The PDK used here is IHP SG13G2 with a modified .lib file: the timing, capacitance and power values were changed, while the .lef, .gds and wire RC files are unchanged. All results below are for the modified .lib, and differ from what the original PDK gives.

--- config.mk ---
export PLATFORM = ihp-sg13g2
export DESIGN_NAME = tiled_scanout_reader_flat
export DESIGN_NICKNAME = d
export VERILOG_FILES = /design/src/rtl/tiled_scanout_reader_if.sv /design/src/rtl/tiled_scanout_reader.sv /design/src/flat_wrapper.sv
export SDC_FILE = /design/constraint.sdc
export NUM_CORES = 1
export LEC_CHECK = 0
export BUFFER_PORTS_ARGS = -buffer_cell sg13g2_buf_2
export CORE_AREA = 18 18 262 265
export CTS_CLUSTER_DIAMETER = 100
export DETAILED_ROUTE_END_ITERATION = 8
export DIE_AREA = 0 0 280 283
export GPL_TIMING_DRIVEN = 0
export LIB_FILES = /design/modified/sg13g2_stdcell_typ_1p20V_25C.lib
export PLACE_DENSITY = 0.89
export REMOVE_ABC_BUFFERS = 1
export SLEW_MARGIN = 10
export SYNTH_ARGS = -nofsm -noshare
export SYNTH_HDL_FRONTEND = slang
export SYNTH_SLANG_ARGS = --single-unit
export TNS_END_PERCENT = 10
--- constraint.sdc ---
create_clock -name clk -period 5.07 [get_ports clk]
set_clock_uncertainty 0.2 [all_clocks]
set_input_delay 0.2535 -clock clk [delete_from_list [all_inputs] [get_ports clk]]
set_output_delay 0.2535 -clock clk [all_outputs]
set_load 0.005 [all_outputs]
--- src/rtl/tiled_scanout_reader_if.sv ---
// tiled_scanout_reader_if: memory read request/response channel and pixel output stream.
interface tiled_scanout_reader_if #(
    parameter int unsigned ADDR_W = 32,
    parameter int unsigned PW     = 32
);
    logic              req_valid;
    logic              req_ready;
    logic [ADDR_W-1:0] req_addr;
    logic              rsp_valid;
    logic [PW-1:0]     rsp_data;
    logic              pix_valid;
    logic              pix_ready;
    logic [PW-1:0]     pix_data;
    logic              pix_sol;
    logic              pix_eol;
    logic              pix_eof;

    // Reader side: issues requests, consumes responses, sources pixels.
    modport master (
        output req_valid, req_addr,
        input  req_ready,
        input  rsp_valid, rsp_data,
        output pix_valid, pix_data, pix_sol, pix_eol, pix_eof,
        input  pix_ready
    );

    // Memory and display side.
    modport slave (
        input  req_valid, req_addr,
        output req_ready,
        output rsp_valid, rsp_data,
        input  pix_valid, pix_data, pix_sol, pix_eol, pix_eof,
        output pix_ready
    );
endinterface

--- src/rtl/tiled_scanout_reader.sv ---
// tiled_scanout_reader: walks a Morton-tiled framebuffer in raster order, one read
// per pixel, buffers in-order responses in a credit-limited FIFO and streams pixels
// with line/frame markers. Optional `SCANOUT_LINEAR_MODE_EN adds a linear layout.
module tiled_scanout_reader #(
    parameter int unsigned TILE_LOG2      = 3,
    parameter int unsigned DIM_LOG2       = 12,
    parameter int unsigned PIX_BYTES_LOG2 = 2,
    parameter int unsigned ADDR_W         = 32,
    parameter int unsigned FIFO_DEPTH     = 8
) (
    input  logic                            clk,
    input  logic                            rst_n,
    input  logic                            start,
    input  logic [ADDR_W-1:0]               base_addr,
    input  logic [DIM_LOG2-TILE_LOG2:0]     width_tiles,
    input  logic [DIM_LOG2-TILE_LOG2:0]     height_tiles,
`ifdef SCANOUT_LINEAR_MODE_EN
    input  logic                            linear_mode,
`endif
    output logic                            busy,
    output logic                            done,
    tiled_scanout_reader_if.master          bus
);
    localparam int unsigned PW     = 8 << PIX_BYTES_LOG2;
    localparam int unsigned TW     = DIM_LOG2 - TILE_LOG2;
    localparam int unsigned OFF_W  = 2 * DIM_LOG2;
    localparam int unsigned BOFF_W = OFF_W + PIX_BYTES_LOG2;
    localparam int unsigned PTR_W  = $clog2(FIFO_DEPTH);
    localparam int unsigned CNT_W  = PTR_W + 1;

    typedef enum logic [1:0] {S_IDLE, S_ISSUE, S_DRAIN, S_FIN} state_t;

    state_t              state;
    logic [ADDR_W-1:0]   base_q;
    logic [DIM_LOG2-1:0] w_last, h_last;
    logic [DIM_LOG2-1:0] x, y, ox, oy;
    logic [CNT_W-1:0]    outstanding, fifo_count;
    logic [PTR_W-1:0]    wr_ptr, rd_ptr;
    logic [PW-1:0]       mem [FIFO_DEPTH];

    logic [DIM_LOG2:0]   w_pix, h_pix;
    logic [CNT_W:0]      in_flight;
    logic                zero_dim, req_hs, pix_hs, fifo_nempty;
    logic                x_last, last_req, last_pix;
    logic [TW-1:0]       tx, ty;
    logic [2*TW-1:0]     morton;
    logic [OFF_W-1:0]    tile_off, pix_off;

    assign w_pix       = {width_tiles, {TILE_LOG2{1'b0}}};
    assign h_pix       = {height_tiles, {TILE_LOG2{1'b0}}};
    assign zero_dim    = (width_tiles == '0) || (height_tiles == '0);
    assign req_hs      = bus.req_valid && bus.req_ready;
    assign fifo_nempty = (fifo_count != '0);
    assign pix_hs      = fifo_nempty && bus.pix_ready;
    assign x_last      = (x == w_last);
    assign last_req    = x_last && (y == h_last);
    assign last_pix    = (ox == w_last) && (oy == h_last);

    // Credit: never have more reads in flight than free FIFO slots.
    assign in_flight     = {1'b0, outstanding} + {1'b0, fifo_count};
    assign bus.req_valid = (state == S_ISSUE) && (in_flight < (CNT_W+1)'(FIFO_DEPTH));

    // Morton tile index: tx on even bits, ty on odd bits.
    assign tx = x[DIM_LOG2-1:TILE_LOG2];
    assign ty = y[DIM_LOG2-1:TILE_LOG2];
    always_comb begin
        morton = '0;
        for (int unsigned i = 0; i < TW; i++) begin
            morton[2*i]   = tx[i];
            morton[2*i+1] = ty[i];
        end
    end
    assign tile_off = {morton, y[TILE_LOG2-1:0], x[TILE_LOG2-1:0]};

`ifdef SCANOUT_LINEAR_MODE_EN
    logic             linear_q;
    logic [OFF_W-1:0] row_base;

    // Running y*W so the linear layout needs no per-pixel multiply.
    always_ff @(posedge clk) begin
        if (!rst_n) begin
            linear_q <= 1'b0;
            row_base <= '0;
        end else if ((state == S_IDLE) && start) begin
            linear_q <= linear_mode;
            row_base <= '0;
        end else if ((state == S_ISSUE) && req_hs && x_last) begin
            row_base <= row_base + OFF_W'(w_last) + OFF_W'(1);
        end
    end

    assign pix_off = linear_q ? (row_base + OFF_W'(x)) : tile_off;
`else
    assign pix_off = tile_off;
`endif

    assign bus.req_addr = base_q + ADDR_W'(BOFF_W'(pix_off) << PIX_BYTES_LOG2);

    // Pixel stream: FIFO head plus markers, forced to zero when empty.
    assign bus.pix_valid = fifo_nempty;
    assign bus.pix_data  = fifo_nempty ? mem[rd_ptr] : '0;
    assign bus.pix_sol   = fifo_nempty && (ox == '0);
    assign bus.pix_eol   = fifo_nempty && (ox == w_last);
    assign bus.pix_eof   = fifo_nempty && last_pix;

    // Response storage; contents need no reset since the output is gated by occupancy.
    always_ff @(posedge clk) begin
        if (bus.rsp_valid) mem[wr_ptr] <= bus.rsp_data;
    end

    // FIFO pointers, occupancy and outstanding-read count.
    always_ff @(posedge clk) begin
        if (!rst_n) begin
            wr_ptr      <= '0;
            rd_ptr      <= '0;
            fifo_count  <= '0;
            outstanding <= '0;
        end else begin
            if (bus.rsp_valid) wr_ptr <= wr_ptr + PTR_W'(1);
            if (pix_hs)        rd_ptr <= rd_ptr + PTR_W'(1);
            case ({bus.rsp_valid, pix_hs})
                2'b10:   fifo_count <= fifo_count + CNT_W'(1);
                2'b01:   fifo_count <= fifo_count - CNT_W'(1);
                default: ;
            endcase
            case ({req_hs, bus.rsp_valid})
                2'b10:   outstanding <= outstanding + CNT_W'(1);
                2'b01:   outstanding <= outstanding - CNT_W'(1);
                default: ;
            endcase
        end
    end

    // Output position counter driving the markers.
    always_ff @(posedge clk) begin
        if (!rst_n) begin
            ox <= '0;
            oy <= '0;
        end else if (pix_hs) begin
            if (ox == w_last) begin
                ox <= '0;
                oy <= (oy == h_last) ? '0 : oy + DIM_LOG2'(1);
            end else begin
                ox <= ox + DIM_LOG2'(1);
            end
        end
    end

    // Frame control FSM with request walk and registered busy/done.
    always_ff @(posedge clk) begin
        if (!rst_n) begin
            state  <= S_IDLE;
            base_q <= '0;
            w_last <= '0;
            h_last <= '0;
            x      <= '0;
            y      <= '0;
            busy   <= 1'b0;
            done   <= 1'b0;
        end else begin
            done <= 1'b0;
            case (state)
                S_IDLE: begin
                    if (start) begin
                        base_q <= base_addr;
                        w_last <= DIM_LOG2'(w_pix - (DIM_LOG2+1)'(1));
                        h_last <= DIM_LOG2'(h_pix - (DIM_LOG2+1)'(1));
                        x      <= '0;
                        y      <= '0;
                        if (zero_dim) begin
                            state <= S_FIN;
                        end else begin
                            state <= S_ISSUE;
                            busy  <= 1'b1;
                        end
                    end
                end
                S_ISSUE: begin
                    if (req_hs) begin
                        if (x_last) begin
                            x <= '0;
                            if (last_req) begin
                                y     <= '0;
                                state <= S_DRAIN;
                            end else begin
                                y <= y + DIM_LOG2'(1);
                            end
                        end else begin
                            x <= x + DIM_LOG2'(1);
                        end
                    end
                end
                S_DRAIN: begin
                    if (pix_hs && last_pix) begin
                        state <= S_FIN;
                        busy  <= 1'b0;
                    end
                end
                S_FIN: begin
                    done  <= 1'b1;
                    state <= S_IDLE;
                end
                default: state <= S_IDLE;
            endcase
        end
    end
endmodule

--- src/flat_wrapper.sv ---
// flat-port wrapper written by rule: the top's interface ports become plain ports
module tiled_scanout_reader_flat 
#(
    parameter int unsigned TILE_LOG2      = 3,
    parameter int unsigned DIM_LOG2       = 12,
    parameter int unsigned PIX_BYTES_LOG2 = 2,
    parameter int unsigned ADDR_W         = 32,
    parameter int unsigned FIFO_DEPTH     = 8
)
  (clk, rst_n, start, base_addr, width_tiles, height_tiles, busy, done, bus_req_valid, bus_req_addr, bus_req_ready, bus_rsp_valid, bus_rsp_data, bus_pix_valid, bus_pix_data, bus_pix_sol, bus_pix_eol, bus_pix_eof, bus_pix_ready);
  tiled_scanout_reader_if #(.ADDR_W(ADDR_W), .PW((32))) bus_i ();
  input  logic clk;
  input  logic rst_n;
  input  logic start;
  input  logic [ADDR_W-1:0] base_addr;
  input  logic [DIM_LOG2-TILE_LOG2:0] width_tiles;
  input  logic [DIM_LOG2-TILE_LOG2:0] height_tiles;
  output logic busy;
  output logic done;
  output wire logic [$bits(bus_i.req_valid)-1:0] bus_req_valid;
  output wire logic [$bits(bus_i.req_addr)-1:0] bus_req_addr;
  input wire logic [$bits(bus_i.req_ready)-1:0] bus_req_ready;
  input wire logic [$bits(bus_i.rsp_valid)-1:0] bus_rsp_valid;
  input wire logic [$bits(bus_i.rsp_data)-1:0] bus_rsp_data;
  output wire logic [$bits(bus_i.pix_valid)-1:0] bus_pix_valid;
  output wire logic [$bits(bus_i.pix_data)-1:0] bus_pix_data;
  output wire logic [$bits(bus_i.pix_sol)-1:0] bus_pix_sol;
  output wire logic [$bits(bus_i.pix_eol)-1:0] bus_pix_eol;
  output wire logic [$bits(bus_i.pix_eof)-1:0] bus_pix_eof;
  input wire logic [$bits(bus_i.pix_ready)-1:0] bus_pix_ready;
  assign bus_req_valid = bus_i.req_valid;
  assign bus_req_addr = bus_i.req_addr;
  assign bus_i.req_ready = bus_req_ready;
  assign bus_i.rsp_valid = bus_rsp_valid;
  assign bus_i.rsp_data = bus_rsp_data;
  assign bus_pix_valid = bus_i.pix_valid;
  assign bus_pix_data = bus_i.pix_data;
  assign bus_pix_sol = bus_i.pix_sol;
  assign bus_pix_eol = bus_i.pix_eol;
  assign bus_pix_eof = bus_i.pix_eof;
  assign bus_i.pix_ready = bus_pix_ready;
  tiled_scanout_reader #(.TILE_LOG2(TILE_LOG2), .DIM_LOG2(DIM_LOG2), .PIX_BYTES_LOG2(PIX_BYTES_LOG2), .ADDR_W(ADDR_W), .FIFO_DEPTH(FIFO_DEPTH)) u_core (.clk(clk), .rst_n(rst_n), .start(start), .base_addr(base_addr), .width_tiles(width_tiles), .height_tiles(height_tiles), .busy(busy), .done(done), .bus(bus_i));
endmodule
--- ihp-sg13g2_excerpts/config.mk ---
# Excerpt of ihp-sg13g2/config.mk
# A value set with ?= is a default, which the design's own settings replace.
export DONT_USE_CELLS += \
sg13g2_lgcp_1 \
sg13g2_sighold \
sg13g2_slgcp_1 \
sg13g2_dfrbp_2
export IO_PLACER_V ?= Metal2
export IO_PLACER_H ?= Metal3
export CORE_MARGIN ?= 17.5
export PLACE_DENSITY ?= 0.65
export MIN_ROUTING_LAYER    ?= Metal2
export MAX_ROUTING_LAYER    ?= Metal5
--- ihp-sg13g2_excerpts/tech.lef ---
# Excerpt of ihp-sg13g2/lef/sg13g2_tech.lef
LAYER Metal2
  TYPE ROUTING ;
  DIRECTION VERTICAL ;
  PITCH 0.48 ;
  WIDTH 0.20 ;
END Metal2
LAYER Metal3
  TYPE ROUTING ;
  DIRECTION HORIZONTAL ;
  PITCH 0.42 ;
  WIDTH 0.20 ;
END Metal3
LAYER Metal4
  TYPE ROUTING ;
  DIRECTION VERTICAL ;
  PITCH 0.48 ;
  WIDTH 0.20 ;
END Metal4
LAYER Metal5
  TYPE ROUTING ;
  DIRECTION HORIZONTAL ;
  PITCH 0.42 ;
  WIDTH 0.20 ;
END Metal5
# Excerpt of ihp-sg13g2/lef/sg13g2_stdcell.lef
SITE CoreSite
  CLASS CORE ;
  SIZE 0.48 BY 3.78 ;
END CoreSite
--- ihp-sg13g2_excerpts/setRC.tcl ---
# Excerpt of ihp-sg13g2/setRC.tcl
# Resistance in kohm and capacitance in pF, per um of wire. Final timing uses extracted values instead.
set_layer_rc -layer Metal2 -resistance 2.53519E-03 -capacitance 1.69121E-04
set_layer_rc -layer Metal3 -resistance 1.54329E-03 -capacitance 1.82832E-04
set_layer_rc -layer Metal4 -resistance 6.31424E-04 -capacitance 1.66454E-04
set_layer_rc -layer Metal5 -resistance 6.84051E-04 -capacitance 8.57431E-05
set_wire_rc -signal -resistance 2.07259E-03 -capacitance 1.73072E-04
set_wire_rc -clock -resistance 2.48603E-03 -capacitance 1.44812E-04
--- ihp-sg13g2_excerpts/modified/cells.lib ---
/* modified .lib (not the original values) */
/* An excerpt, not the whole library; the values are the modified ones that the flow read. It holds,
   for a selection of cell families, the type with the most instances after synthesis of run 1. Some
   cells of the worst setup path after synthesis of run 1 are included. Some of that path's arcs
   have their delay table, with only the index points near the path's slews and loads. Of an arc's
   conditions, only those that set its delay on the path are kept. Further tables are examples, with
   their first few index points only. Everything else is left out. */
/* /design/modified/sg13g2_stdcell_typ_1p20V_25C.lib (modified) */
library (sg13g2_stdcell_typ_1p20V_25C) {
  delay_model : table_lookup;
  capacitive_load_unit (1,pf);
  leakage_power_unit : "1pW";
  time_unit : "1ns";
  voltage_unit : "1V";
  nom_voltage : 1.2;
  power_lut_template (POWER_7x7ds1) {
    variable_1 : input_transition_time;
    variable_2 : total_output_net_capacitance;
  }
  lu_table_template (TIMING_DELAY_7x7ds1) {
    variable_1 : input_net_transition;
    variable_2 : total_output_net_capacitance;
  }
  power_lut_template (passive_POWER_7x1ds1) {
    variable_1 : input_transition_time;
  }
  cell (sg13g2_a21oi_1) {
    area : 9.072;
    cell_leakage_power : 155.689;
    pin (Y) {
      direction : "output";
      function : "!((A1*A2)+B1)";
      timing () {
        related_pin : "A1";
        timing_sense : negative_unate;
        timing_type : combinational;
        cell_fall (TIMING_DELAY_7x7ds1) {
          index_1 ("0.0186, 0.0966, 0.174");
          index_2 ("0.001, 0.0234");
          values ( \
            "0.0296154, 0.100708", \
            "0.0514745, 0.132215", \
            "0.0651497, 0.159927" \
          );
        }
      }
    }
    pin (A1) {
      direction : "input";
      capacitance : 0.00325503;
      rise_capacitance : 0.00322479;
      fall_capacitance : 0.00328527;
    }
    pin (A2) {
      direction : "input";
      capacitance : 0.00329345;
      rise_capacitance : 0.00334349;
      fall_capacitance : 0.00324341;
    }
    pin (B1) {
      direction : "input";
      capacitance : 0.00310855;
      rise_capacitance : 0.0031847;
      fall_capacitance : 0.00303241;
    }
  }
  cell (sg13g2_and2_1) {
    area : 9.072;
    cell_leakage_power : 272.468;
    pin (X) {
      direction : "output";
      function : "(A*B)";
      timing () {
        related_pin : "A";
        timing_sense : positive_unate;
        timing_type : combinational;
        cell_rise (TIMING_DELAY_7x7ds1) {
          index_1 ("0.0186, 0.0966, 0.174");
          index_2 ("0.001, 0.0234, 0.039");
          values ( \
            "0.0457453, 0.0932066, 0.123362", \
            "0.0679562, 0.116089, 0.146192", \
            "0.0825316, 0.131235, 0.161493" \
          );
        }
      }
    }
    pin (A) {
      direction : "input";
      capacitance : 0.0020849;
      rise_capacitance : 0.00208638;
      fall_capacitance : 0.00208341;
    }
    pin (B) {
      direction : "input";
      capacitance : 0.00207962;
      rise_capacitance : 0.00212339;
      fall_capacitance : 0.00203585;
    }
  }
  cell (sg13g2_buf_1) {
    area : 7.2576;
    cell_leakage_power : 153.341;
    pin (X) {
      direction : "output";
      function : "A";
      timing () {
        related_pin : "A";
        timing_sense : positive_unate;
        timing_type : combinational;
        cell_rise (TIMING_DELAY_7x7ds1) {
          index_1 ("0.0186, 0.0966, 0.174, 0.3294");
          index_2 ("0.001, 0.0234, 0.039, 0.0648, 0.108");
          values ( \
            "0.057653, 0.133765, 0.184314, 0.26775, 0.407124", \
            "0.0962502, 0.173104, 0.223735, 0.30704, 0.446628", \
            "0.120394, 0.198104, 0.248638, 0.332084, 0.471484", \
            "0.154173, 0.235137, 0.285576, 0.368645, 0.507882" \
          );
        }
      }
    }
    pin (A) {
      direction : "input";
      capacitance : 0.00235393;
      rise_capacitance : 0.00238444;
      fall_capacitance : 0.00232341;
    }
  }
  cell (sg13g2_dfrbpq_1) {
    area : 48.9888;
    cell_leakage_power : 678.986;
    pin (Q) {
      direction : "output";
      function : "IQ";
      timing () {
        related_pin : "CLK";
        timing_sense : non_unate;
        timing_type : rising_edge;
        cell_rise (TIMING_DELAY_7x7ds1) {
          index_1 ("0.0186, 0.0966, 0.174");
          index_2 ("0.001, 0.0234");
          values ( \
            "0.115671, 0.163951", \
            "0.143473, 0.192179", \
            "0.162468, 0.211085" \
          );
        }
      }
    }
    pin (CLK) {
      direction : "input";
      capacitance : 0.00235423;
      rise_capacitance : 0.00252395;
      fall_capacitance : 0.00215622;
      internal_power () {
        rise_power (passive_POWER_7x1ds1) {
          index_1 ("0.0186, 0.0966");
          values ( \
            "0.00839557, 0.00810198" \
          );
        }
      }
    }
    pin (D) {
      direction : "input";
      capacitance : 0.00120668;
      rise_capacitance : 0.0011981;
      fall_capacitance : 0.00121526;
    }
    pin (RESET_B) {
      direction : "input";
      capacitance : 0.00432366;
      rise_capacitance : 0.0043321;
      fall_capacitance : 0.00431662;
    }
    ff (IQ,IQN) {
      clear : "RESET_B'";
      clocked_on : "CLK";
      next_state : "D";
    }
  }
  cell (sg13g2_inv_1) {
    area : 5.4432;
    cell_leakage_power : 156.878;
    pin (Y) {
      direction : "output";
      function : "!(A)";
      timing () {
        related_pin : "A";
        timing_sense : negative_unate;
        timing_type : combinational;
        cell_rise (TIMING_DELAY_7x7ds1) {
          index_1 ("0.0186, 0.0966");
          index_2 ("0.001, 0.0234, 0.039");
          values ( \
            "0.0168631, 0.0696155, 0.105072", \
            "0.0326634, 0.104451, 0.14132" \
          );
        }
      }
    }
    pin (A) {
      direction : "input";
      capacitance : 0.00215059;
      rise_capacitance : 0.0021894;
      fall_capacitance : 0.00211178;
    }
  }
  cell (sg13g2_mux2_1) {
    area : 18.144;
    cell_leakage_power : 367.045;
    pin (X) {
      direction : "output";
      function : "(!S*A0)+(S*A1)";
      internal_power () {
        related_pin : "S";
        rise_power (POWER_7x7ds1) {
          index_1 ("0.0186, 0.0966");
          index_2 ("0.001, 0.0234");
          values ( \
            "0.00735218, 0.00766047", \
            "0.0072782, 0.00757085" \
          );
        }
      }
    }
    pin (A0) {
      direction : "input";
      capacitance : 0.00297519;
      rise_capacitance : 0.00302062;
      fall_capacitance : 0.00292975;
    }
    pin (A1) {
      direction : "input";
      capacitance : 0.00308653;
      rise_capacitance : 0.00313178;
      fall_capacitance : 0.00304128;
    }
    pin (S) {
      direction : "input";
      capacitance : 0.00540383;
      rise_capacitance : 0.00545335;
      fall_capacitance : 0.00535431;
    }
  }
  cell (sg13g2_mux4_1) {
    area : 38.1024;
    pin (X) {
      direction : "output";
      function : "(A0*(!S0*!S1))+(A1*(S0*!S1))+(A2*(!S0*S1))+(A3*(S0*S1))";
      timing () {
        related_pin : "S0";
        timing_sense : negative_unate;
        timing_type : combinational;
        when : "(A2 * !A3 * S1)";
        cell_fall (TIMING_DELAY_7x7ds1) {
          index_1 ("0.3294, 0.6408");
          index_2 ("0.001, 0.0234");
          values ( \
            "0.261226, 0.332087", \
            "0.310085, 0.381182" \
          );
        }
      }
    }
    pin (A0) {
      direction : "input";
      capacitance : 0.00297717;
      rise_capacitance : 0.00302369;
      fall_capacitance : 0.00293064;
    }
    pin (A1) {
      direction : "input";
      capacitance : 0.00295292;
      rise_capacitance : 0.00299659;
      fall_capacitance : 0.00290927;
    }
    pin (A2) {
      direction : "input";
      capacitance : 0.00297572;
      rise_capacitance : 0.0030204;
      fall_capacitance : 0.00293105;
    }
    pin (A3) {
      direction : "input";
      capacitance : 0.00304181;
      rise_capacitance : 0.00308523;
      fall_capacitance : 0.00299838;
    }
    pin (S0) {
      direction : "input";
      capacitance : 0.00882619;
      rise_capacitance : 0.0105188;
      fall_capacitance : 0.00713358;
    }
    pin (S1) {
      direction : "input";
      capacitance : 0.00536931;
      rise_capacitance : 0.00542843;
      fall_capacitance : 0.0053102;
    }
  }
  cell (sg13g2_nand2_1) {
    area : 7.2576;
    cell_leakage_power : 128.368;
    pin (Y) {
      direction : "output";
      function : "!(A*B)";
      timing () {
        related_pin : "B";
        timing_sense : negative_unate;
        timing_type : combinational;
        cell_rise (TIMING_DELAY_7x7ds1) {
          index_1 ("0.0186, 0.0966, 0.174");
          index_2 ("0.001, 0.0234, 0.039");
          values ( \
            "0.0193297, 0.065873, 0.0974813", \
            "0.0381327, 0.0974353, 0.129949", \
            "0.0481347, 0.122713, 0.158741" \
          );
        }
      }
    }
    pin (A) {
      direction : "input";
      capacitance : 0.0024819;
      rise_capacitance : 0.00251777;
      fall_capacitance : 0.00244603;
    }
    pin (B) {
      direction : "input";
      capacitance : 0.00256118;
      rise_capacitance : 0.00266259;
      fall_capacitance : 0.00245977;
    }
  }
  cell (sg13g2_nor2_1) {
    area : 7.2576;
    cell_leakage_power : 156.725;
    pin (Y) {
      direction : "output";
      function : "!(A+B)";
      timing () {
        related_pin : "A";
        timing_sense : negative_unate;
        timing_type : combinational;
        cell_rise (TIMING_DELAY_7x7ds1) {
          index_1 ("0.0186, 0.0966");
          index_2 ("0.001, 0.0234, 0.039");
          values ( \
            "0.0281051, 0.115854, 0.176006", \
            "0.0439591, 0.136707, 0.197061" \
          );
        }
      }
    }
    pin (A) {
      direction : "input";
      capacitance : 0.00261498;
      rise_capacitance : 0.00259047;
      fall_capacitance : 0.00263949;
    }
    pin (B) {
      direction : "input";
      capacitance : 0.00251039;
      rise_capacitance : 0.00257378;
      fall_capacitance : 0.00244699;
    }
  }
  cell (sg13g2_o21ai_1) {
    area : 9.072;
    cell_leakage_power : 245.682;
    pin (Y) {
      direction : "output";
      function : "!((A1+A2)*B1)";
      timing () {
        related_pin : "A1";
        timing_sense : negative_unate;
        timing_type : combinational;
        cell_rise (TIMING_DELAY_7x7ds1) {
          index_1 ("0.0186, 0.0966");
          index_2 ("0.001, 0.0234, 0.039");
          values ( \
            "0.0862255, 0.288479, 0.426969", \
            "0.122999, 0.330281, 0.469137" \
          );
        }
      }
    }
    pin (A1) {
      direction : "input";
      capacitance : 0.00320297;
      rise_capacitance : 0.00329097;
      fall_capacitance : 0.00311497;
    }
    pin (A2) {
      direction : "input";
      capacitance : 0.00317357;
      rise_capacitance : 0.00335116;
      fall_capacitance : 0.00299598;
    }
    pin (B1) {
      direction : "input";
      capacitance : 0.00304915;
      rise_capacitance : 0.00313464;
      fall_capacitance : 0.00296366;
    }
  }
  cell (sg13g2_or2_1) {
    area : 9.072;
    cell_leakage_power : 298.727;
    pin (X) {
      direction : "output";
      function : "(A+B)";
      timing () {
        related_pin : "A";
        timing_sense : positive_unate;
        timing_type : combinational;
        cell_rise (TIMING_DELAY_7x7ds1) {
          index_1 ("0.0186, 0.0966");
          index_2 ("0.001, 0.0234");
          values ( \
            "0.0428387, 0.0929792", \
            "0.0710831, 0.121621" \
          );
        }
      }
    }
    pin (A) {
      direction : "input";
      capacitance : 0.00214781;
      rise_capacitance : 0.00213959;
      fall_capacitance : 0.00215603;
    }
    pin (B) {
      direction : "input";
      capacitance : 0.00199849;
      rise_capacitance : 0.0020436;
      fall_capacitance : 0.00195338;
    }
  }
  cell (sg13g2_tiehi) {
    area : 7.2576;
    cell_leakage_power : 134.133;
    pin (L_HI) {
      direction : "output";
      function : "1";
    }
  }
  cell (sg13g2_xnor2_1) {
    area : 14.5152;
    cell_leakage_power : 481.074;
    pin (Y) {
      direction : "output";
      function : "!(A^B)";
      timing () {
        related_pin : "A";
        timing_sense : non_unate;
        timing_type : combinational;
        cell_rise (TIMING_DELAY_7x7ds1) {
          index_1 ("0.0186, 0.0966");
          index_2 ("0.001, 0.0234");
          values ( \
            "0.0522203, 0.178958", \
            "0.0786603, 0.20984" \
          );
        }
      }
      internal_power () {
        related_pin : "B";
        rise_power (POWER_7x7ds1) {
          index_1 ("0.0186, 0.0966, 0.174");
          index_2 ("0.001, 0.0234");
          values ( \
            "0.0115343, 0.0114863", \
            "0.0110453, 0.0112739", \
            "0.0110534, 0.0112941" \
          );
        }
      }
    }
    pin (A) {
      direction : "input";
      capacitance : 0.00432878;
      rise_capacitance : 0.00435433;
      fall_capacitance : 0.00430322;
    }
    pin (B) {
      direction : "input";
      capacitance : 0.003918;
      rise_capacitance : 0.0039344;
      fall_capacitance : 0.0039016;
    }
  }
}
Results with the modified .lib:
# --- Yosys cells after proc, flatten, opt, wreduce, memory -nomap -nowiden ---
# Memories as Yosys holds them, arrays and structs flattened. A register that Yosys moved wholly into a read port is not among the register bits.
# Cells that the tools add are included.
word_totals:
  mem_bits_rw: 256
  mem_count: 1
  input_bits: 90
  word_cells: 101
  out_inout_bits: 71
  register_bits: 122
op_classes:
  add_sub_neg: 14
  eq_ne: 17
  magnitude_cmp: 1
  n_reduce_logical: 25
  mux: 29
mem_list:
  columns: ["name", "words", "width", "read_ports", "rd_clocked_by_memory_dff", "write_ports", "line", "rtl"]
  rows:
  - ["u_core.mem", 8, 32, 1, 1, 1, "tiled_scanout_reader.sv:39", "logic [PW-1:0] mem [FIFO_DEPTH];"]
ops:
  columns: ["op", "count"]
  rows:
  - ["12-bit 2-to-1 mux", 8]
  - ["12-bit by 1-bit adder with 12-bit output, second input constant", 4]
  - ["12-bit equality test", 4]
  - ["12-bit case mux with 2 select lines", 2]
  - ["32-bit by 26-bit adder with 32-bit output", 1]
  - ["32-bit 2-to-1 mux", 1]
  - ["12-bit by 1-bit subtractor with 12-bit output, second input constant", 2]
  - ["10-bit logical NOT", 2]
  - ["4-bit case mux with 2 select lines", 2]
  - ["12-bit logical NOT", 1]
  - ["2-bit 2-to-1 mux", 6]
  - ["1-bit logical AND", 9]
  - ["4-bit by 1-bit adder with 4-bit output, second input constant", 2]
  - ["2-bit equality test, second input constant", 4]
  - ["2-bit by 1-bit != test with 1-bit output, second input constant", 4]
  - ["2-bit case mux with 4 select lines", 1]
  - ["4-bit AND reduction", 2]
  - ["2-bit nonzero test", 4]
  - ["4-bit by 1-bit subtractor with 4-bit output, second input constant", 2]
  - ["3-bit by 1-bit adder with 3-bit output, second input constant", 2]
  - ["2-bit by 1-bit equality test with 1-bit output, second input constant", 3]
  - ["1-bit 2-to-1 mux", 6]
  - ["3-bit 2-to-1 mux", 2]
  - ["4-bit by 4-bit adder with 5-bit output", 1]
  - ["other kinds (9)", 11]

# --- Logic depth before layout (Yosys ltp) ---
# Gate-level depths: netlist of run 1.
depth:
  depth_word: 6
  ltp_mapped: 16
  depth_no_buf: 10

# --- Least setup slack after synthesis of run 1 ---
# Ideal clock, no wire load.
synth_path:
  kind: "register to output"
  from: "reg (tool-made name)"
  to: "out bus_pix_data[21]"
  slack_ns: 3.336
  n_path_buf: 3
  t_arrival_ns: 1.281
  stages_incl_launch_ff: 7
  required_ns: 4.617
  path_cell_list: "dfrbpq_1 > buf_1 > buf_1 > buf_1 > mux4_1 > nand2_1 > a21oi_1"
synth_lines:
  columns: ["item", "line", "rtl"]
  rows:
  - ["end: declaration", "flat_wrapper.sv:26", "output wire logic [$bits(bus_i.pix_data)-1:0] bus_pix_data;"]

# --- Cells and area after synthesis of run 1, for the excerpt's cell types ---
synth_cells_by_type:
  columns: ["lib_cell", "count", "total_area_um2"]
  rows:
  - ["dfrbpq_1", 376, 18419.8]
  - ["mux2_1", 290, 5261.8]
  - ["buf_1", 152, 1103.2]
  - ["nor2_1", 106, 769.3]
  - ["xnor2_1", 100, 1451.5]
  - ["nand2_1", 75, 544.3]
  - ["a21oi_1", 67, 607.8]
  - ["mux4_1", 64, 2438.6]
  - ["and2_1", 53, 480.8]
  - ["o21ai_1", 49, 444.5]
  - ["inv_1", 23, 125.2]
  - ["or2_1", 10, 90.7]
  - ["tiehi", 1, 7.3]
  - ["types not in the excerpt (22)", 306, 3503.2]
  - ["total", 1672, 35247.9]

# --- Slew, load and delay along the worst setup path after synthesis of run 1 ---
# Ideal clock, no wire load.
synth_path_start:
  kind: "register to output"
  launch_clk_at_ns: 0.0000
synth_path_arcs:
  columns: ["lib_cell", "pins", "edge_in_out", "input_slew_ns", "fanout", "load_cap_pF", "arc_delay_ns"]
  rows:
  - ["dfrbpq_1", "CLK->Q", "rise->rise", 0.0000, 1, 0.0024, 0.1120]
  - ["buf_1", "A->X", "rise->rise", 0.0166, 2, 0.0048, 0.0695]
  - ["buf_1", "A->X", "rise->rise", 0.0345, 9, 0.0555, 0.2458]
  - ["buf_1", "A->X", "rise->rise", 0.2708, 10, 0.1052, 0.4851]
  - ["mux4_1", "S0->X", "rise->fall", 0.5036, 1, 0.0025, 0.2932]
  - ["nand2_1", "B->Y", "fall->rise", 0.0420, 1, 0.0032, 0.0300]
  - ["a21oi_1", "A1->Y", "rise->fall", 0.0290, 1, 0.0050, 0.0455]
synth_capture:
  t_arrival_ns: 1.2810
  required_ns: 4.6165
  slack_ns: 3.3355

Results with the modified .lib:
==> results.sh, run 1 <==
export IMPL_status="finished, final reports clean"
export IMPL_die_height_um=283
export IMPL_setup_violations=0
export IMPL_relSlewSlack_pct=78.5
export IMPL_slew_violations=0
export IMPL_dp_cells=2127
export IMPL_pin_count=161
export IMPL_cts_hold_buf=104
export IMPL_taps=0
export IMPL_place_hpwl_um=49000
export IMPL_max_freq_ghz=0.335
export IMPL_synth_seq_cells=376
export IMPL_drive_above_1_share_pct=9.83
export IMPL_via_count=14400
export IMPL_leakage_nw=2840
export IMPL_instances_no_fill=2290
export IMPL_wl_metal4_um=3840
export IMPL_coreArea_sq_um=59800
export IMPL_port_buffers=160
export IMPL_cp_arrival_ns=2.53
export IMPL_cts_buffers=57
export IMPL_start_util_pct=59.0
export IMPL_viasPerCell=6.29
export IMPL_rsz0062_at_grt="no"
export IMPL_cts_buffer_depth=3
export IMPL_grt_max_degree=9
export IMPL_fin_crit_sh_pct=58.9
export IMPL_start_kind="register"
export IMPL_htree_levels=3
export IMPL_crit_type="register to primary output"
export IMPL_pwr_density_cell_nw_per_um2=176
export IMPL_wirelength_um=73000
export IMPL_clkTransAtPathRegs_ns=0.03
export IMPL_gp_congestion=0.490
export IMPL_fin_setup_tns_ns=0
export IMPL_crit_top_cell="buf_1"
export IMPL_min_path_type="register to register"
export IMPL_antennaDiodeCount=0
export IMPL_syn2layout_area_growth_pct=21.2
export IMPL_syn_inst=1672
export IMPL_cts_tree="done"
export IMPL_ir_drop_v=0.00574
export IMPL_synth_ff_type="dfrbpq_1"
export IMPL_dieArea_sq_um=79200
export IMPL_drv_cap=0
export IMPL_fillCellCount=2283
export IMPL_wl_per_cell_um=31.9
export IMPL_synth_distinct_cells=35
export IMPL_wl_metal3_um=28700
export IMPL_crit_buf_inv=4
export IMPL_syn_area_sq_um=35200
export IMPL_wl_metal2_um=40400
export IMPL_cts_setup_buffers=0
export IMPL_drtIter0Drc=934
export IMPL_clock_latency_ns=0.39
export IMPL_final_nets=2380
export IMPL_clockRootBuffer="buf_8"
export IMPL_crit_chain="buf_1, buf_1, buf_1, mux4_1, nand2b_1, a21oi_1, buf_2"
export IMPL_worst_pin_slew_ns=0.538
export IMPL_die_w_um=280
export IMPL_hold_viol_final=0
export IMPL_dpl_instance_area_sq_um=38600
export IMPL_power_total_w=0.00754
export IMPL_final_util_pct=71.5
export IMPL_fin_crit_ns=2.99
export IMPL_end_kind="primary output"
export IMPL_antenna_found_initial=0
export IMPL_rows=65
export IMPL_grt_pass1_wl_um=110000
export IMPL_grt_pass1_vias=14507
export IMPL_yosysSeqAreaShare_pct=52.3
export IMPL_ys_warn_count=1
export IMPL_grtUsageTotal_pct=11.8
export IMPL_cts_sinks=376
export IMPL_slowest_stage="buf_1"
export IMPL_cp_max_fo=8
export IMPL_critPathTopFamily="buffers and inverters"
export IMPL_drtAntennaViolNets=0
export IMPL_drc=0
export IMPL_syn_avg_cell_area_sq_um=21.1
export IMPL_drv_fanout=0
export IMPL_stdcell_area_sq_um=42700
export IMPL_grt_overflow=0
export IMPL_cts_repair_resize_count=0
export IMPL_cpPeakStageDelay_ns=0.55
export IMPL_worstPathRequired_ns=4.62
export IMPL_dr_pass1_iters=5
-- tightest hold or removal path: stages, from the launching register on --
cell      delay (ns)
dfrbpq_1        0.13
a21oi_1         0.03
nor2_1          0.02
-- state kept, by name, indices dropped and copies added, names as in the netlist, named ones only --
register            count
u_core.rd_ptr           3
u_core.fifo_count       4
u_core.mem            256
u_core.base_q          32
u_core.wr_ptr           3
u_core.y               12
u_core.x               12
u_core.done             1
u_core.h_last          10
u_core.ox              12
u_core.outstanding      4
u_core.busy             1
u_core.oy              12
u_core.w_last           9
u_core.state            2
-- per-stage QoR --
| stage | setup slack (ns) | hold WS, ns |
|---|---|---|
| finish | 2.08 | 0.00585 |
| global route | 1.90 | 0.0154 |
| CTS | 2.02 | 0.00489 |
| detailed placement | 2.49 | 0.00274 |
| global placement | 1.40 | -0.00301 |
| floorplan | 2.32 | -0.00695 |
-- synthesized netlist by cell type, types with 33 or more instances --
library cell,number,area (sq um)
xor2_1,61,885
nand2b_1,44,399
mux4_1,64,2440
and2_1,53,481
nand2_1,75,544
dfrbpq_1,376,18400
mux2_1,290,5260
o21ai_1,49,445
buf_2,33,299
buf_1,152,1100
xnor2_1,100,1450
nor2_1,106,769
nand3_1,37,336
a21oi_1,67,608
-- final timing paths --
check	startpoint	slack [ns]	depth (start not counted)	endpoint
setup / recovery	register	2.08	7	bus_pix_data[5]
hold / removal	u_core.busy	0.006	2	u_core.busy
setup reg to reg	u_core.state[0]	2.50	9	u_core.h_last[5]
hold reg to reg	u_core.busy	0.006	2	u_core.busy
-- per-layer routing --
| metal | part of all wire, % | global-route usage (%) |
|---|---|---|
| Metal2 | 55 | 31.5 |
| Metal3 | 39 | 16.6 |
| Metal4 | 5.3 | 0.423 |
| Metal5 | 0.073 | 0 |
-- kinds of logic (layout without fill, tap and decap cells) --
kind of cell	after synthesis	after routing	share of synthesized area (%)
mux	354	354	21.8
xor+xnor	161	161	6.63
buf+inv	222	465	5.09
simple gates	422	422	10.5
compound gates	136	136	3.67
other cells	1	376	0.0206
flops	376	376	52.3
-- final cells by class --
cell class	count	area, sq um	area share [%]
clock buffers	57	2390	5.59
clock inverters	2	25.4	0.0594
inverters	23	125	0.293
multi-input cells	1073	15000	35.2
flip-flops and latches	376	18400	43.1
tie cells	376	2730	6.39
repair buffers	383	4010	9.39
-- cell usage in the layout, fill, tap and decap left out, drive strengths merged --
cell and count:
and3 14, dfrbpq 376, nor2b 17, nand4 12
a21o 4, a221oi 3, nor4 20, nand2 77
buf 336, a21oi 69, xor2 61, mux4 64
and2 53, nand3 37, and4 5, nand2b 44
o21ai 49, or4 2, dlygate4sd3 104, nand3b 1
xnor2 100, nor3 18, mux2 290, a22oi 11
inv 25, nor2 106, or2 10, tiehi 376
or3 6
-- power breakdown --
group          switching, W  total (W)  internal [W]
logic              0.000555    0.00121      0.000655
registers          0.000212    0.00373       0.00352
clock network      0.000819    0.00260       0.00178
total               0.00159    0.00754       0.00595
No activity file was read; power rests on OpenSTA's default activity.
==> inputs of run 2 (changes only) <==
==> constraint.sdc (replaced) <==
create_clock -name clk -period 3.1 [get_ports clk]
set_clock_uncertainty 0.2 [all_clocks]
set_input_delay 0.155 -clock clk [delete_from_list [all_inputs] [get_ports clk]]
set_output_delay 0.155 -clock clk [all_outputs]
set_load 0.005 [all_outputs]
Results with the modified .lib:
==> results.sh, run 2 (synthesis results as in run 1) <==
export IMPL_dr_pass1_iters=5
export IMPL_hold_viol_final=0
export IMPL_cts_repair_resize_count=0
export IMPL_power_total_w=0.0124
export IMPL_drv_fanout=0
export IMPL_syn2layout_area_growth_pct=21.4
export IMPL_dp_cells=2127
export IMPL_crit_type="register to primary output"
export IMPL_cts_sinks=376
export IMPL_largest_register_ffs=256
export IMPL_relSlewSlack_pct=77.8
export IMPL_cts_hold_buf=107
export IMPL_dieArea_sq_um=79200
export IMPL_grt_overflow=0
export IMPL_place_hpwl_um=49000
export IMPL_wirelength_um=73900
export IMPL_top_regs="u_core.mem x256, u_core.base_q x32"
export IMPL_ir_drop_v=0.00935
export IMPL_drv_cap=0
export IMPL_drive_above_1_share_pct=9.81
export IMPL_cp_depth=7
export IMPL_min_path_type="register to register"
export IMPL_cp_max_fo=8
export IMPL_rows=65
export IMPL_clock_latency_ns=0.39
export IMPL_grtUsageTotal_pct=11.9
export IMPL_wl_per_cell_um=32.2
export IMPL_clockRootBuffer="buf_8"
export IMPL_rsz0062_at_grt="no"
export IMPL_fin_setup_tns_ns=0
export IMPL_final_cell_mix="376 x dfrbpq_1, 376 x tiehi, 290 x mux2_1, 160 x buf_2, 119 x buf_1"
export IMPL_clkTransAtPathRegs_ns=0.03
export IMPL_end_kind="primary output"
export IMPL_combinationalPowerShare_pct=16.1
export IMPL_die_height_um=283
export IMPL_fin_crit_ns=2.90
export IMPL_reg2regPathDepth=12
export IMPL_hold_path_depth=1
export IMPL_pin_count=161
export IMPL_drtAntennaViolNets=0
export IMPL_cpPeakStageDelay_ns=0.55
export IMPL_slew_violations=0
export IMPL_start_util_pct=59.0
export IMPL_leakage_nw=2840
export IMPL_final_nets=2383
export IMPL_critPathTopFamily="buffers and inverters"
export IMPL_pwr_density_cell_nw_per_um2=289
export IMPL_slowest_stage="buf_1"
export IMPL_via_count=14409
export IMPL_grt_max_degree=9
export IMPL_worstPathRequired_ns=2.74
export IMPL_seqPwrFrac_pct=49.4
export IMPL_coreArea_sq_um=59800
export IMPL_crit_top_cell="buf_1"
export IMPL_die_w_um=280
export IMPL_antenna_found_initial=0
export IMPL_cts_setup_buffers=0
export IMPL_instances_no_fill=2293
export IMPL_cts_buffers=57
export IMPL_drc=0
export IMPL_htree_levels=3
export IMPL_port_buffers=160
export IMPL_net_switching_power_w=0.00261
export IMPL_drtIter0Drc=1055
export IMPL_status="finished, final reports clean"
export IMPL_grt_pass1_wl_um=111000
export IMPL_cp_arrival_ns=2.55
export IMPL_max_freq_ghz=0.344
export IMPL_antennaDiodeCount=0
export IMPL_setup_violations=0
export IMPL_swShare_pct=21.1
export IMPL_grt_pass1_vias=14563
export IMPL_taps=0
export IMPL_crit_buf_inv=4
export IMPL_crit_chain="buf_1, buf_1, buf_1, mux4_1, nand2b_1, a21oi_1, buf_2"
export IMPL_clkPwrFrac_pct=34.5
export IMPL_viasPerCell=6.28
export IMPL_regMostFlops="u_core.mem"
export IMPL_cts_buffer_depth=3
export IMPL_start_kind="register"
export IMPL_internal_power_w=0.00974
export IMPL_fin_crit_sh_pct=93.7
export IMPL_gp_congestion=0.490
export IMPL_worst_pin_slew_ns=0.556
export IMPL_cts_tree="done"
run 2: cell count changes in the layout (fill, tap and decap cells not counted):
cell and delta:
dlygate4sd3_1 +3
run 2: worst reg2reg max path, stage by stage (launching register included):
cell and delay, ns:
dfrbpq_1 0.14, buf_1 0.17, nor4_1 0.05, buf_1 0.17
buf_1 0.27, nor4_2 0.21, and3_1 0.14, nand2_2 0.06
o21ai_1 0.24, o21ai_1 0.16, o21ai_1 0.21, and3_1 0.11
dlygate4sd3_1 0.41
run 2: cell type report:
| class | count | area (sq um) |
|---|---|---|
| timing repair buffer | 386 | 4060 |
| inverter | 23 | 125 |
| clock buffer | 57 | 2390 |
| sequential | 376 | 18400 |
| tie | 376 | 2730 |
| fill | 2280 | 17000 |
| clock inverter | 2 | 25.4 |
| multi-input combinational | 1073 | 15000 |
run 2: worst paths after layout:
kind | start | end | slack, ns
worst max-delay path | register | bus_pix_data[5] | 0.20
worst min-delay path | u_core.mem[4][30] | u_core.mem[4][30] | 0.05
worst max register to register | u_core.fifo_count[2] | u_core.state[1] | 0.51
worst min register to register | u_core.mem[4][30] | u_core.mem[4][30] | 0.05
run 2: stage by stage:
step	utilization (%)	hold slack, ns	instance area [sq um]	setup WS (ns)
6_report	71.5	0.0450	42800	0.196
4_1_cts	71.5	0.0470	42800	0.144
2_1_floorplan	-	-0.00695	36300	0.444
3_5_place_dp	64.6	0.00274	38600	0.615
3_3_place_gp	63.1	-0.00301	37800	-0.575
5_1_grt	71.5	0.0519	42800	0.0293
run 2: metal layers:
metal	vias to the layer above	routed length [um]	GRT usage, %
Metal5	-	27	0
Metal4	7	4430	0.627
Metal3	573	28800	16.7
Metal2	6847	40600	31.9
Metal1	6982	-	-
run 2: power groups by stage:
stage | Clock (W) | Sequential, W | Combinational, W
global placement | 0 | 0.00616 | 0.00172
floorplan | 0 | 0.00605 | 0.00116
detailed placement | 0 | 0.00611 | 0.00179
finish | 0.00426 | 0.00610 | 0.00199
CTS | 0.00424 | 0.00608 | 0.00195
global route | 0.00441 | 0.00615 | 0.00215
==> inputs of run 3 (changes only) <==
--- a/config.mk
+++ b/config.mk
@@ -5,8 +5,10 @@
 export SDC_FILE = /design/constraint.sdc
 export NUM_CORES = 1
 export LEC_CHECK = 0
+export ABC_AREA = 1
 export BUFFER_PORTS_ARGS = -buffer_cell sg13g2_buf_2
 export CORE_AREA = 18 18 262 265
+export CTS_BUF_LIST = sg13g2_buf_8 sg13g2_buf_16
 export CTS_CLUSTER_DIAMETER = 100
 export DETAILED_ROUTE_END_ITERATION = 8
 export DIE_AREA = 0 0 280 283
Results with the modified .lib:
==> results.sh, run 3 <==
export IMPL_grtUsagemetal2_pct=36.4
export IMPL_dp_cells=2924
export IMPL_worstPathRequired_ns=2.74
export IMPL_cts_buffer_depth=3
export IMPL_worstHoldStart="u_core.mem[3][26]"
export IMPL_wl_per_cell_um=27.1
export IMPL_internal_power_w=0.00965
export IMPL_drv_fanout=0
export IMPL_leakage_nw=2630
export IMPL_holdWs_ns=0.0135
export IMPL_setup_slack_ns=0.396
export IMPL_cp_arrival_ns=2.35
export IMPL_place_hpwl_um=59600
export IMPL_final_common_cell="nor2_1"
export IMPL_r2r_start="u_core.state[0]"
export IMPL_yosys_area_top_type="dfrbpq_1"
export IMPL_grt_overflow=0
export IMPL_rows=65
export IMPL_coreArea_sq_um=59800
export IMPL_dr_pass1_iters=5
export IMPL_net_switching_power_w=0.00288
export IMPL_pwr_density_cell_nw_per_um2=286
export IMPL_crit_type="register to primary output"
export IMPL_final_nets=3185
export IMPL_largest_register_ffs=256
export IMPL_instances_no_fill=3095
export IMPL_yosys_top_cells_count="474 x nor2_1, 376 x dfrbpq_1, 334 x a21oi_1"
export IMPL_relSlewSlack_pct=86.5
export IMPL_grt_pass1_wl_um=129000
export IMPL_grt_pass1_vias=18236
export IMPL_metal4_usage_pct=1.05
export IMPL_drv_cap=0
export IMPL_synth_top_area_share_pct=52.1
export IMPL_slowest_stage="buf_1"
export IMPL_fin_crit_sh_pct=87.2
export IMPL_gp_congestion=0.582
export IMPL_die_height_um=283
export IMPL_seqPwrFrac_pct=48.5
export IMPL_ys_warn_count=1
export IMPL_start_kind="register"
export IMPL_place_ws_ns=0.264
export IMPL_final_util_pct=73.2
export IMPL_wirelength_um=84000
export IMPL_grt_max_degree=9
export IMPL_port_buffers=160
export IMPL_synth_seq_cells=376
export IMPL_final_cell_mix="474 x nor2_1, 376 x dfrbpq_1, 376 x tiehi, 334 x a21oi_1, 278 x o21ai_1"
export IMPL_via_count=19136
export IMPL_grt_use_metal3_pct=18.9
export IMPL_syn_avg_cell_area_sq_um=15.0
export IMPL_synth_most_common_cell="nor2_1"
export IMPL_cts_buffers=57
export IMPL_antenna_found_initial=0
export IMPL_top_regs="u_core.mem x256, u_core.base_q x32"
export IMPL_clock_latency_ns=0.39
export IMPL_reg2regPathDepth=12
export IMPL_slew_violations=0
export IMPL_synth_area_leaders="dfrbpq_1 52%, nor2_1 9.7%, a21oi_1 8.6%, o21ai_1 7.1%, nand2_1 3.4%"
export IMPL_cp_max_fo=8
export IMPL_clkPwrFrac_pct=33.8
export IMPL_syn2layout_area_growth_pct=23.8
export IMPL_cpPeakStageDelay_ns=0.26
export IMPL_syn_inst=2359
export IMPL_combinationalPowerShare_pct=17.7
export IMPL_htree_levels=3
export IMPL_taps=0
export IMPL_viasPerCell=6.18
export IMPL_antennaDiodeCount=0
export IMPL_ir_drop_v=0.00759
export IMPL_power_total_w=0.0125
export IMPL_fin_crit_ns=2.70
export IMPL_clkTransAtPathRegs_ns=0.03
export IMPL_drive_above_1_share_pct=8.98
export IMPL_start_util_pct=59.1
export IMPL_synth_distinct_cells=37
export IMPL_drtIter0Drc=1562
export IMPL_drtAntennaViolNets=0
export IMPL_cts_tree="done"
export IMPL_status="finished, final reports clean"
export IMPL_die_w_um=280
export IMPL_regMostFlops="u_core.mem"
export IMPL_hold_path_depth=2
export IMPL_syn_area_sq_um=35400
export IMPL_end_kind="primary output"
export IMPL_drc=0
export IMPL_hold_viol_final=0
export IMPL_clockRootBuffer="buf_8"
export IMPL_top_usage_layer="Metal2"
export IMPL_rsz0062_at_grt="no"
export IMPL_grtUsageTotal_pct=13.7
export IMPL_worst_pin_slew_ns=0.339
export IMPL_yosysSeqAreaShare_pct=52.1
export IMPL_setup_violations=0
export IMPL_swShare_pct=23.0
export IMPL_cts_sinks=376
export IMPL_max_freq_ghz=0.370
export IMPL_dieArea_sq_um=79200
export IMPL_crit_chain="buf_2, inv_1, buf_1, buf_1, buf_1, a21oi_1, o21ai_1, o21ai_1, o21ai_1, a21oi_1, buf_2"
export IMPL_pin_count=161
export IMPL_min_path_type="register to register"
export IMPL_synth_ff_type="dfrbpq_1"
run 3: logic make-up after synthesis:
logic type / Yosys count / synth area share [%]
simple gates: 876 / 19.8
compound gates: 641 / 16.7
buf+inv: 382 / 7.61
flops: 376 / 52.1
xor+xnor: 51 / 2.09
mux: 32 / 1.64
other cells: 1 / 0.0205
run 3: timing repair:
| action | in CTS | in global routing |
|---|---|---|
| endpoints found under the hold margin | 350 | 0 |
| setup buffers | 0 | 0 |
| gates resized for setup | 0 | 1 |
| setup endpoints to repair | 9 | 11 |
| hold buffers | 115 | 0 |
run 3: per-layer routing:
| metal | share of wire (%) | routed length [um] |
|---|---|---|
| Metal5 | 0.061 | 51 |
| Metal4 | 8.6 | 7210 |
| Metal3 | 39 | 32700 |
| Metal2 | 52 | 44000 |
run 3: critical path: cells and delay by family (launching register included):
family	cells	cell delay (ns)
flip-flops	1	0.23
AO/OA/AOI/OAI	5	0.51
buffers and inverters	6	1.22
run 3: power by group through the flow:
stage	clock [W]	combinational, W	sequential (W)
detailed placement	0	0.00200	0.00610
global route	0.00442	0.00246	0.00613
finish	0.00424	0.00222	0.00608
global placement	0	0.00186	0.00606
CTS	0.00424	0.00216	0.00606
floorplan	0	0.00126	0.00601
run 3: layout make-up:
cell class                 instances  area [sq um]
timing repair buffer             469          4740
clock buffer                      57          2390
sequential                       376         18400
tie                              376          2730
multi-input combinational       1600         14200
fill                            2473         16000
clock inverter                     2          25.4
inverter                         215          1230
run 3: path summary, 6_finish.rpt:
path | slack, ns | end
max | 0.40 | bus_pix_data[30]
min | 0.01 | u_core.mem[3][26]
max reg2reg | 0.65 | u_core.base_q[8]
min reg2reg | 0.01 | u_core.mem[3][26]
run 3: per-stage QoR:
step	setup TNS, ns	instance area, sq um
after CTS	0	43800
after global placement	-57.32	38100
after detailed placement	0	39500
final	0	43800
after global routing	0	43800
after floorplan	0	36600
